===== src/rtl/pc_src_pkg.sv =====
// Shared types and constants for the PC-source unit: FSM states and fault cause codes.
package pc_src_pkg;

    typedef enum logic [1:0] {
        BOOT  = 2'b00,
        RUN   = 2'b01,
        FAULT = 2'b10
    } pc_state_t;

    localparam logic [1:0] ERR_NONE  = 2'b00;
    localparam logic [1:0] ERR_SEL   = 2'b01;
    localparam logic [1:0] ERR_ALIGN = 2'b10;

endpackage


===== src/rtl/pc_src_mux.sv =====
// Combinational NUM_SRC-way selector over a flattened source bus.
// An out-of-range select yields zero so downstream logic never sees stale data.
module pc_src_mux #(
    parameter int DATA_W  = 32,
    parameter int NUM_SRC = 6,
    parameter int SEL_W   = 4
) (
    input  logic [NUM_SRC*DATA_W-1:0] src_data,
    input  logic [SEL_W-1:0]          src_sel,
    output logic [DATA_W-1:0]         mux_out
);

    // Pick the source whose index matches the select; default to zero when none matches.
    always_comb begin
        mux_out = '0;
        for (int k = 0; k < NUM_SRC; k++) begin
            if (src_sel == SEL_W'(k)) begin
                mux_out = src_data[k*DATA_W +: DATA_W];
            end
        end
    end

endmodule


===== src/rtl/pc_source_unit.sv =====
// PC-source unit: selects the next PC from NUM_SRC candidates and owns the PC register,
// with conditional write, previous-PC capture, update pulse and a sticky fault state.
module pc_source_unit
    import pc_src_pkg::*;
#(
    parameter int                DATA_W    = 32,
    parameter int                NUM_SRC   = 6,
    parameter int                SEL_W     = 4,
    parameter logic [DATA_W-1:0] RESET_PC  = '0,
    parameter bit                ALIGN_CHK = 1'b1
) (
    input  logic                      clk,
    input  logic                      reset_n,
    input  logic [NUM_SRC*DATA_W-1:0] src_data,
    input  logic [SEL_W-1:0]          src_sel,
    input  logic                      pc_write,
    input  logic                      pc_write_cond,
    input  logic                      cond_true,
    input  logic                      err_clr,
    output logic [DATA_W-1:0]         mux_out,
    output logic [DATA_W-1:0]         pc_out,
    output logic [DATA_W-1:0]         pc_prev,
    output logic                      pc_upd,
    output logic                      pc_valid,
    output logic [1:0]                err_cause
);

    localparam logic [SEL_W:0] NUM_SRC_EXT = (SEL_W+1)'(NUM_SRC);

    pc_state_t   state;
    pc_state_t   state_nxt;
    logic        upd;
    logic        sel_bad;
    logic        misaligned;
    logic        load_pc;
    logic [1:0]  cause_nxt;

    pc_src_mux #(
        .DATA_W  (DATA_W),
        .NUM_SRC (NUM_SRC),
        .SEL_W   (SEL_W)
    ) u_mux (
        .src_data (src_data),
        .src_sel  (src_sel),
        .mux_out  (mux_out)
    );

    // A plain write always counts; a conditional write only when its branch condition holds.
    assign upd        = pc_write | (pc_write_cond & cond_true);
    assign sel_bad    = ({1'b0, src_sel} >= NUM_SRC_EXT);
    assign misaligned = ALIGN_CHK && (mux_out[1:0] != 2'b00);
    assign pc_valid   = (state != BOOT);

    // Next-state and load decision; an illegal select is checked first so it wins over misalignment.
    always_comb begin
        state_nxt = state;
        load_pc   = 1'b0;
        cause_nxt = err_cause;
        case (state)
            BOOT: begin
                state_nxt = RUN;
            end
            RUN: begin
                if (upd) begin
                    if (sel_bad) begin
                        state_nxt = FAULT;
                        cause_nxt = ERR_SEL;
                    end else if (misaligned) begin
                        state_nxt = FAULT;
                        cause_nxt = ERR_ALIGN;
                    end else begin
                        load_pc = 1'b1;
                    end
                end
            end
            FAULT: begin
                if (err_clr) begin
                    state_nxt = RUN;
                    cause_nxt = ERR_NONE;
                end
            end
            default: begin
                state_nxt = BOOT;
            end
        endcase
    end

    // FSM state register.
    always_ff @(posedge clk or negedge reset_n) begin
        if (!reset_n) begin
            state <= BOOT;
        end else begin
            state <= state_nxt;
        end
    end

    // PC, previous-PC, update pulse and fault cause registers.
    always_ff @(posedge clk or negedge reset_n) begin
        if (!reset_n) begin
            pc_out    <= RESET_PC;
            pc_prev   <= RESET_PC;
            pc_upd    <= 1'b0;
            err_cause <= ERR_NONE;
        end else begin
            pc_upd    <= load_pc;
            err_cause <= cause_nxt;
            if (load_pc) begin
                pc_prev <= pc_out;
                pc_out  <= mux_out;
            end
        end
    end

endmodule

===== config.mk =====
export PLATFORM = asap7
export DESIGN_NAME = pc_source_unit
export DESIGN_NICKNAME = d
export VERILOG_FILES = /design/src/rtl/pc_src_pkg.sv /design/src/rtl/pc_src_mux.sv /design/src/rtl/pc_source_unit.sv
export SDC_FILE = /design/constraint.sdc
export NUM_CORES = 1
export LEC_CHECK = 0
export BUFFER_PORTS_ARGS = -buffer_cell BUFx2_ASAP7_75t_R
export CAP_MARGIN = 20
export CORE_MARGIN = 2
export CORE_UTILIZATION = 46
export CORNER = TC
export CTS_CLUSTER_SIZE = 12
export DETAILED_ROUTE_END_ITERATION = 10
export PLACE_DENSITY_LB_ADDON = 0.15
export SLEW_MARGIN = 5
export SYNTH_ARGS = -nofsm -noshare
export SYNTH_HDL_FRONTEND = slang
export SYNTH_SLANG_ARGS = --single-unit

===== constraint.sdc =====
# times in ps, capacitances in fF
create_clock -name clk -period 480 [get_ports clk]
set_clock_uncertainty 20 [all_clocks]
set_input_delay 96 -clock clk [delete_from_list [all_inputs] [get_ports clk]]
set_output_delay 96 -clock clk [all_outputs]
set_load 10 [all_outputs]

Word-level counts from Yosys, hierarchy flattened
Index checks and enable logic that the tools add are counted.
Storage, ports and cells
  register bits: 69
  word-level logic and storage cells: 44
  latch bits: 0
  memories: 0
  RAM bits: 0
  output and inout port bits: 100
  bits in read-only memories: 0
  input bits: 202
Cells by class
  reductions and logical operators: 7
  equal/unequal tests: 10
  bitwise logic cells: 2
  add/sub/neg operators: 0
  shift operators: 0
  multiply operators: 0
  muxes and demuxes: 19
  divide/modulo/power cells: 0
  magnitude comparators: 1
Operators with widths (count)
  2-to-1 mux 32 bit: 6
  2-to-1 mux 2 bit: 7
  equality test 4 x 2 -> 1 bit, second input constant: 2
  equality test 4 x 3 -> 1 bit, second input constant: 2
  case mux 2 bit (3 select lines): 1
  nonzero test 2 bit: 3
  equality test 4 x 1 -> 1 bit, second input constant: 1
  >= comparator 4 x 3 -> 1 bit, second input constant: 1
  logical NOT 4 bit: 1
  2-to-1 mux 1 bit: 4
  != test 2 bit, second input constant: 2
  case mux 2 bit (2 select lines): 1
  AND reduction 4 bit: 1
  != test 3 bit, second input constant: 1
  AND reduction 3 bit: 1
  equality test 2 x 1 -> 1 bit, second input constant: 1
  equality test 2 bit, second input constant: 1
  logical NOT 2 bit: 1
  AND 1 bit: 1
  bitwise OR 1 bit: 1

Logic depth before layout (Yosys ltp)
Gate-level depths: netlist of the first run.
  word-level depth: 12
  depth in mapped cells: 11
  mapped depth without buffers: 7

Modules after synthesis
A second synthesis of the first run with hierarchy kept.
Second synthesis, totals
  cell total of the unflattened synthesis: 493
  area total of the unflattened synthesis: 66.966 µm²
By module, submodules not included
  pc_source_unit: area an instance 44.717 µm², times used 1, sequential area each 26.157 µm², cells each 299
  pc_src_mux: area an instance 22.249 µm², times used 1, sequential area each 0.000 µm², cells each 194

Least setup slack after synthesis of the first run
Ideal clock, no wire load.
  path type: input-to-output
  start: input port src_sel[2]
  end: output port mux_out[27]
  arrival: 320.5 ps
  slack: 43.5 ps
  data required time: 364.0 ps
  path buffers: 3
  stages on the path: 8
  path through: BUFx6f -> NOR3x1 -> AND2x2 -> BUFx2 -> AO222x2 -> AO21x1 -> AO221x1 -> BUFx2
On the way
  cells in the longest elaborated chain, start to end: 7
  elaborated cells between the ends (all ways): 12
  those cells by class: eq/ne (5); mux (6); reduce/logical (1)
Ends and longest elaborated chain
  start, declared: line pc_source_unit.sv:15  | input logic [SEL_W-1:0] src_sel,
  logical NOT 4 bit: line pc_src_mux.sv:17  | if (src_sel == SEL_W'(k)) begin
  2-to-1 mux 32 bit (5 in series): line pc_src_mux.sv:17
  2-to-1 mux 32 bit *: line pc_src_mux.sv:17
  end, declared: line pc_source_unit.sv:20  | output logic [DATA_W-1:0] mux_out,
Every way passes the cells marked *; elsewhere a longest branch is shown, timed or not.

Worst setup path after layout of the first run
  start: input port src_sel[1]
  end: output port mux_out[4]
The elaborated chain is that of the path after synthesis.

==> flow_summary.yaml, run 1 <==
global_route:
  top_usage_layer: "M2"
  grt_use_m3_pct: 19.8
  grt_pass1_vias: 6024
  grtUsageTotal_pct: 11.7
  grt_pass1_wl_um: 3600
  grt_overflow: 0
  use_m2_pct: 21.5
  grt_max_degree: 65
  grt_use_m4_pct: 10.7
timing:
  rsz0062_at_grt: "no"
  relSlewSlack_pct: 38.5
  min_period_ps: 477
  maxSlewViolCount: 0
  hold_viol: 0
  fin_setup_tns_ps: 0
  fmax_mhz: 2100
  tightest_slew_ps: 197
  finalSetupViolCount: 0
  hold_slack_ps: 40.2
  period_share_pct: 99.3
die:
  start_util_pct: 47.1
  core_area_um2: 137
  die_w_um: 15.8
  rows: 43
  boundaryPins: 302
  die_h_um: 15.8
  die_area_um2: 250
layout:
  final_area_um2: 90.0
  instances_no_fill: 895
  syn_to_final_growth_pct: 39.9
  nets: 1006
  n_antenna_cell: 0
  drive_gt1_share_pct: 51.5
place:
  place_area_um2: 88.0
  gp_congestion: 0.655
  numPortBuffers: 301
  post-dp-hpwl_um: 2090
  dp.cells: 879
yosys:
  synth_top_area_share_pct: 40.7
  netlist_instances: 477
  yosys-top-cells-count: "INVx1, DFFASRHQNx1, OA21x2, BUFx2, OR3x1"
  yosysUniqueCellTypes: 26
  yosysSeqAreaShare_pct: 40.7
  ys.flop_type: "DFFASRHQNx1"
  synth_comb_area_leader: "compound AO/OA/AOI/OAI gates"
  synth.most_common_cell: "INVx1"
  synth_xor_area_share_pct: 0
  synth_fa_ha_area_share_pct: 0
  synth_area_leaders: "DFFASRHQNx1, OA21x2, AO221x1"
  synth-simple-area-share_pct: 10.5
  syn_area_um2: 64.3
  async_flop_share_pct: 100
  yosysWarnings: 1
  yosys.area.top_type: "DFFASRHQNx1"
  synth-compound-area-share_pct: 35.6
  synth_seq_cells: 69
  syn_avg_cell_area_um2: 0.135
setup_path:
  path_cells: "BUFx2 -> NOR3x1 -> BUFx3 -> AND2x2 -> AO221x1 -> AO221x1 -> BUFx2"
  cp-start-kind: "primary input"
  cp_slowest_cell: "AND2x2"
  path_class: "in -> out"
  path_max_fanout: 29
  worstPathRequired_ps: 364
  arrival_ps: 361
  crit_path_end_kind: "output pin"
  max_stage_delay_ps: 50
run:
  cap_violations: 0
power_and_ir_drop:
  switching_power_mw: 0.602
  vdd_drop_max_v: 0.00535
  pwr-share-seq_pct: 28.2
  power.density_nw_per_um2: 13300
  clkPwrFrac_pct: 11.3
  p_leak_nw: 67.8
  combPwrFrac_pct: 60.6
  p_int_mw: 0.597
  switching_share_pct: 50.2
route:
  via_per_inst: 7.19
  detail-route-antenna-nets: 0
  first_iter_violations: 315
  wl_per_cell_um: 2.78
  dr.pass1.iters: 4
  vias: 6436
  drt_wl_total_um: 2490
  drc_errors: 0
cts:
  post_cts_resize_count: 0
  cts_max_level: 3
  clockBufferDepth: 2
  cts.sinks: 69
  clk_latency_ps: 63
  cts_tree: "done"
  cts_root_buf: "BUFx4"
  clkSlewWorstSetupHoldPaths_ps: 21
  hold_buffers: 0
  cts-buffers-inserted: 9
  cts_setup_buffers: 0
status:
  outcome: "finished, final reports clean"
min_path:
  min_path_type: "reg -> reg"
cell families (layout without fill, tap and decap cells):
family                 after synthesis  in the layout
AOI/OAI and AO/OA                  191            191
buffers and inverters              140            404
DFF                                 69             69
other                                1             69
and+or+nand+nor                     76             76
worst max-delay path, delay by kind of cell:
kind            cells  cell delay, ps
buf+inv             3             107
compound gates      2              77
simple gates        2              75
power groups by stage:
| stage | logic [mW] | registers [mW] | clock network, mW |
|---|---|---|---|
| after detailed placement | 0.732 | 0.343 | 0 |
| after CTS | 0.734 | 0.338 | 0.136 |
| after floorplan | 0.577 | 0.338 | 0 |
| final | 0.727 | 0.338 | 0.135 |
| after global placement | 0.730 | 0.342 | 0 |
| after global routing | 0.753 | 0.342 | 0.142 |
layout make-up:
| cell class | instances | area (um^2) |
|---|---|---|
| multi-input combinational | 267 | 29.6 |
| clock inverter | 1 | 0.0875 |
| fill | 787 | 46.6 |
| timing repair buffer | 314 | 23.4 |
| tap | 86 | 2.51 |
| tie | 69 | 3.02 |
| clock buffer | 15 | 1.95 |
| inverter | 74 | 3.27 |
| sequential | 69 | 26.2 |
layer usage:
metal,vias to the layer above,routed length (um)
M2,3246,708
M5,0,247
M3,719,980
M6,0,0
M7,-,0
M1,2300,-
M4,171,553
worst paths after layout:
kind / slack, ps / start / depth (start not counted) / to
min reg2reg: 40 / err_cause[0]$_DFFE_PN0P_ / 1 / err_cause[0]$_DFFE_PN0P_
min in group asynchronous: 50 / reset_n / 1 / pc_out[22]$_DFFE_PN0P_
max: 3 / src_sel[1] / 7 / mux_out[4]
max reg2reg: 172 / state[0]$_DFFE_PN0P_ / 6 / pc_prev[29]$_DFFE_PN0P_
max in group asynchronous: 283 / reset_n / 2 / pc_prev[3]$_DFFE_PN0P_
min: 40 / err_cause[0]$_DFFE_PN0P_ / 1 / err_cause[0]$_DFFE_PN0P_
state kept, by name, indices dropped and copies added, names as in the netlist:
signal / cells
pc_upd: 1
state: 2
pc_out: 32
pc_prev: 32
err_cause: 2
placed cells by master (no fill, tap or decap), types with 6 or more instances in the layout:
cell | synthesis | routed
AO221x1 | 41 | 41
AND2x2 | 12 | 12
BUFx6f | 3 | 6
BUFx3 | 3 | 7
AO222x2 | 7 | 7
AO22x1 | 8 | 8
OA21x2 | 62 | 62
AO21x1 | 14 | 14
OAI21x1 | 25 | 25
TIEHIx1 | 1 | 69
AO32x1 | 30 | 30
INVx1 | 73 | 73
AND3x1 | 7 | 7
BUFx4 | 0 | 9
BUFx2 | 59 | 302
DFFASRHQNx1 | 69 | 69
OR3x1 | 46 | 46
stage by stage:
stage | util, % | setup WS, ps | power [mW]
3_3_place_gp | 64.4 | 12.8 | 1.07
5_1_grt | 65.9 | 0.134 | 1.24
2_1_floorplan | - | 43.5 | 0.915
4_1_cts | 65.9 | 8.52 | 1.21
6_report | 65.9 | 3.17 | 1.20
3_5_place_dp | 64.4 | 8.66 | 1.08
Power figures use the tool's default switching activity.
==> run 2, diff against run 1 <==
--- a/config.mk
+++ b/config.mk
@@ -5,10 +5,12 @@
 export SDC_FILE = /design/constraint.sdc
 export NUM_CORES = 1
 export LEC_CHECK = 0
-export BUFFER_PORTS_ARGS = -buffer_cell BUFx2_ASAP7_75t_R
+export BUFFER_PORTS_ARGS = -buffer_cell BUFx4_ASAP7_75t_R
 export CAP_MARGIN = 20
+export CELL_PAD_IN_SITES_DETAIL_PLACEMENT = 0
+export CELL_PAD_IN_SITES_GLOBAL_PLACEMENT = 2
 export CORE_MARGIN = 2
-export CORE_UTILIZATION = 46
+export CORE_UTILIZATION = 26
 export CORNER = TC
 export CTS_CLUSTER_SIZE = 12
 export DETAILED_ROUTE_END_ITERATION = 10
==> flow_summary.yaml, run 2 (synthesis gave the netlist of run 1 again) <==
place:
  numPortBuffers: 301
  post-dp-hpwl_um: 2450
  gp_congestion: 0.588
route:
  vias: 6505
  via_per_inst: 6.97
  detail-route-antenna-nets: 0
  dr.pass1.iters: 4
  first_iter_violations: 224
  wl_per_cell_um: 3.13
  drt_wl_total_um: 2920
  drc_errors: 0
power_and_ir_drop:
  p_leak_nw: 85.7
  pwr-share-seq_pct: 26.6
  power.density_nw_per_um2: 12600
  p_int_mw: 0.652
  switching_share_pct: 48.5
  vdd_drop_max_v: 0.00558
  clkPwrFrac_pct: 9.6
  combPwrFrac_pct: 63.8
  totalPowerFinal_mw: 1.27
  switching_power_mw: 0.614
layout:
  final_common_cell: "BUFx4"
  syn_to_final_growth_pct: 55.9
  largestRegisters: "pc_out (32), pc_prev (32)"
  final_cell_mix: "BUFx4, INVx1, DFFASRHQNx1, TIEHIx1, OA21x2"
  n_antenna_cell: 0
  nets: 1016
  drive_gt1_share_pct: 52.1
global_route:
  grt_pass1_vias: 6085
  use_m2_pct: 16.5
  grt_use_m4_pct: 9.77
  grt_max_degree: 70
  grt_use_m3_pct: 14.5
  top_usage_layer: "M2"
  grt_overflow: 0
  grt_pass1_wl_um: 4080
  grtUsageTotal_pct: 8.77
cts:
  cts-buffers-inserted: 9
  hold_buffers: 0
  cts_root_buf: "BUFx4"
  cts_tree: "done"
  cts.sinks: 69
  clockBufferDepth: 2
  clkSlewWorstSetupHoldPaths_ps: 24
  clk_latency_ps: 64
  cts_max_level: 3
  cts_setup_buffers: 0
timing:
  fmax_mhz: 2130
  hold_viol: 0
  hold_slack_ps: 28.3
  fin_setup_tns_ps: 0
  maxSlewViolCount: 0
  finalSetupViolCount: 0
  tightest_slew_ps: 205
  min_period_ps: 471
  period_share_pct: 98.0
  rsz0062_at_grt: "no"
  relSlewSlack_pct: 36.1
setup_path:
  max_stage_delay_ps: 45
  worstPathRequired_ps: 364
  cpMostUsedCell: "BUFx4"
  cp_slowest_cell: "AO222x2"
  path_max_fanout: 18
  arrival_ps: 355
  path_cells: "BUFx4 -> NOR2x1 -> AND3x1 -> BUFx6f -> AO222x2 -> AO21x1 -> AO221x1 -> BUFx4"
  cp-start-kind: "primary input"
  path_buf_inv: 3
  crit_path_end_kind: "output pin"
  path_class: "in -> out"
  crit_family: "compound AO/OA/AOI/OAI gates"
min_path:
  min_path_type: "in -> async"
die:
  rows: 57
  start_util_pct: 26.7
  boundaryPins: 302
  die_area_um2: 389
  core_area_um2: 241
  die_w_um: 19.7
  die_h_um: 19.7
run:
  cap_violations: 0
status:
  outcome: "finished, final reports clean"
-- run 2: layer usage --
metal / routed length (um) / up-vias
M7: 0 / -
M6: 0 / 0
M5: 173 / 2
M4: 641 / 120
M3: 1130 / 611
M2: 978 / 3452
M1: - / 2320
-- run 2: worst paths after layout --
kind                                            endpoint  slack, ps  depth (start not counted)                      from
worst max-delay path                          mux_out[2]          9                          8                src_sel[1]
worst min-delay path             pc_prev[21]$_DFFE_PN0P_         28                          1                   reset_n
worst max register to register    pc_out[27]$_DFFE_PN0P_        148                          6      state[0]$_DFFE_PN0P_
worst min register to register  err_cause[1]$_DFFE_PN0P_         37                          1  err_cause[1]$_DFFE_PN0P_
max in group asynchronous         pc_out[14]$_DFFE_PN0P_        349                          1                   reset_n
min in group clk                err_cause[1]$_DFFE_PN0P_         37                          1  err_cause[1]$_DFFE_PN0P_
-- run 2: power groups by stage --
stage / Sequential (mW) / Clock, mW / Combinational [mW]
finish: 0.337 / 0.122 / 0.807
global route: 0.342 / 0.128 / 0.836
CTS: 0.338 / 0.123 / 0.817
detailed placement: 0.343 / 0 / 0.816
global placement: 0.342 / 0 / 0.816
floorplan: 0.338 / 0 / 0.577
-- run 2: worst register-to-register path, stage by stage, from the launching register on --
cell	delay, ps
DFFASRHQNx1	79
INVx1	26
AND3x1	33
NAND2x1	15
BUFx3	50
OAI21x1	62
OA21x2	29
-- run 2: cell type report --
| type | count | area [um^2] |
|---|---|---|
| fillers | 1253 | 141 |
| repair buffers | 324 | 33.2 |
| multi-input cells | 267 | 29.6 |
| flip-flops and latches | 69 | 26.2 |
| well taps | 114 | 3.32 |
| inverters | 74 | 3.27 |
| tie cells | 69 | 3.02 |
| clock buffers | 12 | 1.37 |
| clock inverters | 4 | 0.365 |
-- run 2: timing repair --
action | in CTS | in global routing
endpoints found under the setup margin | 0 | 1
gates resized for setup | 0 | 2
endpoints found under the hold margin | 0 | 0
-- run 2: stage by stage --
stage / instance area, um^2 / utilization (%) / instances / setup slack [ps]
final: 100 / 41.6 / 933 / 9.42
after detailed placement: 98.5 / 40.9 / 917 / 4.73
after floorplan: 67.3 / - / 545 / 43.5
after CTS: 100 / 41.6 / 933 / 4.72
after global routing: 100 / 41.6 / 933 / 3.15
after global placement: 98.5 / 40.9 / 917 / 9.18
==> run 3, diff against run 2 <==
--- a/config.mk
+++ b/config.mk
@@ -9,7 +9,6 @@
 export CAP_MARGIN = 20
 export CELL_PAD_IN_SITES_DETAIL_PLACEMENT = 0
 export CELL_PAD_IN_SITES_GLOBAL_PLACEMENT = 2
-export CORE_MARGIN = 2
 export CORE_UTILIZATION = 26
 export CORNER = TC
 export CTS_CLUSTER_SIZE = 12
==> flow_summary.yaml, run 3 (synthesis gave the netlist of run 1 again) <==
status:
  outcome: "finished, final reports clean"
timing:
  tightest_slew_ps: 242
  hold_slack_ps: 22.4
  relSlewSlack_pct: 24.5
  fmax_mhz: 2120
  maxSlewViolCount: 0
  fin_setup_tns_ps: 0
  rsz0062_at_grt: "no"
  period_share_pct: 98.1
  finalSetupViolCount: 0
  hold_viol: 0
  min_period_ps: 471
route:
  first_iter_violations: 181
  dr.pass1.iters: 4
  via_per_inst: 6.88
  detail-route-antenna-nets: 0
  drt_wl_total_um: 2660
  vias: 6413
  wl_per_cell_um: 2.86
  drc_errors: 0
global_route:
  grt_max_degree: 70
  grtUsageTotal_pct: 10.1
  grt_pass1_wl_um: 3880
  grt_overflow: 0
  grt_pass1_vias: 6189
die:
  die_area_um2: 314
  core_area_um2: 241
  boundaryPins: 302
  rows: 57
  die_w_um: 17.7
  die_h_um: 17.7
  start_util_pct: 26.7
power_and_ir_drop:
  clkPwrFrac_pct: 9.4
  p_int_mw: 0.645
  p_leak_nw: 85.1
  switching_power_mw: 0.614
  power.density_nw_per_um2: 12600
  vdd_drop_max_v: 0.00639
  pwr-share-seq_pct: 26.7
  switching_share_pct: 48.8
  combPwrFrac_pct: 63.9
setup_path:
  worstPathRequired_ps: 364
  crit_cells: 8
  cp_slowest_cell: "BUFx4"
  rr_endpoint: "pc_out[19]$_DFFE_PN0P_"
  reg2reg_from: "state[0]$_DFFE_PN0P_"
  path_cells: "BUFx4 -> NOR2x1 -> AND3x1 -> BUFx6f -> AO32x1 -> AO221x1 -> AO221x1 -> BUFx4"
  rr_worst_depth: 6
  crit_family: "compound AO/OA/AOI/OAI gates"
  path_max_fanout: 22
  crit_end: "mux_out[6]"
  rrSetupSlack_ps: 137
  path_buf_inv: 3
  startpoint: "src_sel[1]"
  arrival_ps: 355
  max_stage_delay_ps: 43
  path_class: "in -> out"
  crit_path_end_kind: "output pin"
  cp-start-kind: "primary input"
place:
  place_area_um2: 98.3
  gp_congestion: 0.607
  numPortBuffers: 301
  dp.cells: 916
  post-dp-hpwl_um: 2180
min_path:
  min_path_type: "in -> async"
cts:
  cts_max_level: 3
  cts-buffers-inserted: 9
  cts_setup_buffers: 0
  clockBufferDepth: 2
  cts_tree: "done"
  cts.sinks: 69
  clk_latency_ps: 64
  clkSlewWorstSetupHoldPaths_ps: 26
  cts_root_buf: "BUFx4"
run:
  cap_violations: 0
layout:
  final_cell_mix: "BUFx4, INVx1, DFFASRHQNx1, TIEHIx1, OA21x2"
  final_common_cell: "BUFx4"
  syn_to_final_growth_pct: 55.6
  instances_no_fill: 932
  nets: 1015
  final_area_um2: 100
  n_antenna_cell: 0
  final_core_util_pct: 41.5
  nFillCells: 1319
  drive_gt1_share_pct: 52.2
  largestRegisters: "pc_out (32), pc_prev (32)"
## run 3: what timing repair did
| item | CTS | global route |
|---|---|---|
| gates resized for setup | 0 | 3 |
| setup endpoints to repair | 0 | 6 |
| hold buffers | 0 | 0 |
## run 3: how the worst min path moves through the flow
stage | start | end | slack, ps | cells after the start
finish | reset_n | pc_out[28]$_DFFE_PN0P_ | 22 | 1
detailed placement | err_cause[0]$_DFFE_PN0P_ | err_cause[0]$_DFFE_PN0P_ | 37 | 1
global route | reset_n | pc_out[27]$_DFFE_PN0P_ | 25 | 1
global placement | err_cause[1]$_DFFE_PN0P_ | err_cause[1]$_DFFE_PN0P_ | 38 | 1
floorplan | err_cause[0]$_DFFE_PN0P_ | err_cause[0]$_DFFE_PN0P_ | 36 | 1
CTS | err_cause[0]$_DFFE_PN0P_ | err_cause[0]$_DFFE_PN0P_ | 37 | 1
## run 3: power by group through the flow
stage | Combinational [mW] | Sequential, mW | Clock (mW)
final | 0.805 | 0.336 | 0.118
after global routing | 0.832 | 0.341 | 0.126
after CTS | 0.813 | 0.337 | 0.121
after detailed placement | 0.811 | 0.343 | 0
after global placement | 0.810 | 0.342 | 0
after floorplan | 0.577 | 0.338 | 0
## run 3: final cells by class
type | count | area, um^2 | area share, %
Multi-Input combinational cell | 267 | 29.7 | 29.6
Clock inverter | 6 | 0.554 | 0.554
Sequential cell | 69 | 26.2 | 26.1
Tie cell | 69 | 3.02 | 3.02
Inverter | 74 | 3.28 | 3.28
Clock buffer | 10 | 1.12 | 1.12
Tap cell | 114 | 3.32 | 3.32
Timing Repair Buffer | 323 | 33.0 | 32.9
## run 3: per-layer routing
metal | routed length [um] | track usage [%] | up-vias
M7 | 0 | 0 | -
M6 | 0 | 0 | 0
M1 | - | - | 2318
M3 | 1150 | 18.2 | 593
M4 | 449 | 7.85 | 128
M2 | 928 | 20.5 | 3374
M5 | 135 | 3.54 | 0
## run 3: per-stage QoR
step                total power, mW  setup slack [ps]
finish                         1.26              9.33
global route                   1.30              4.90
CTS                            1.27              7.49
detailed placement             1.15              7.70
global placement               1.15              10.5
floorplan                     0.915              43.5
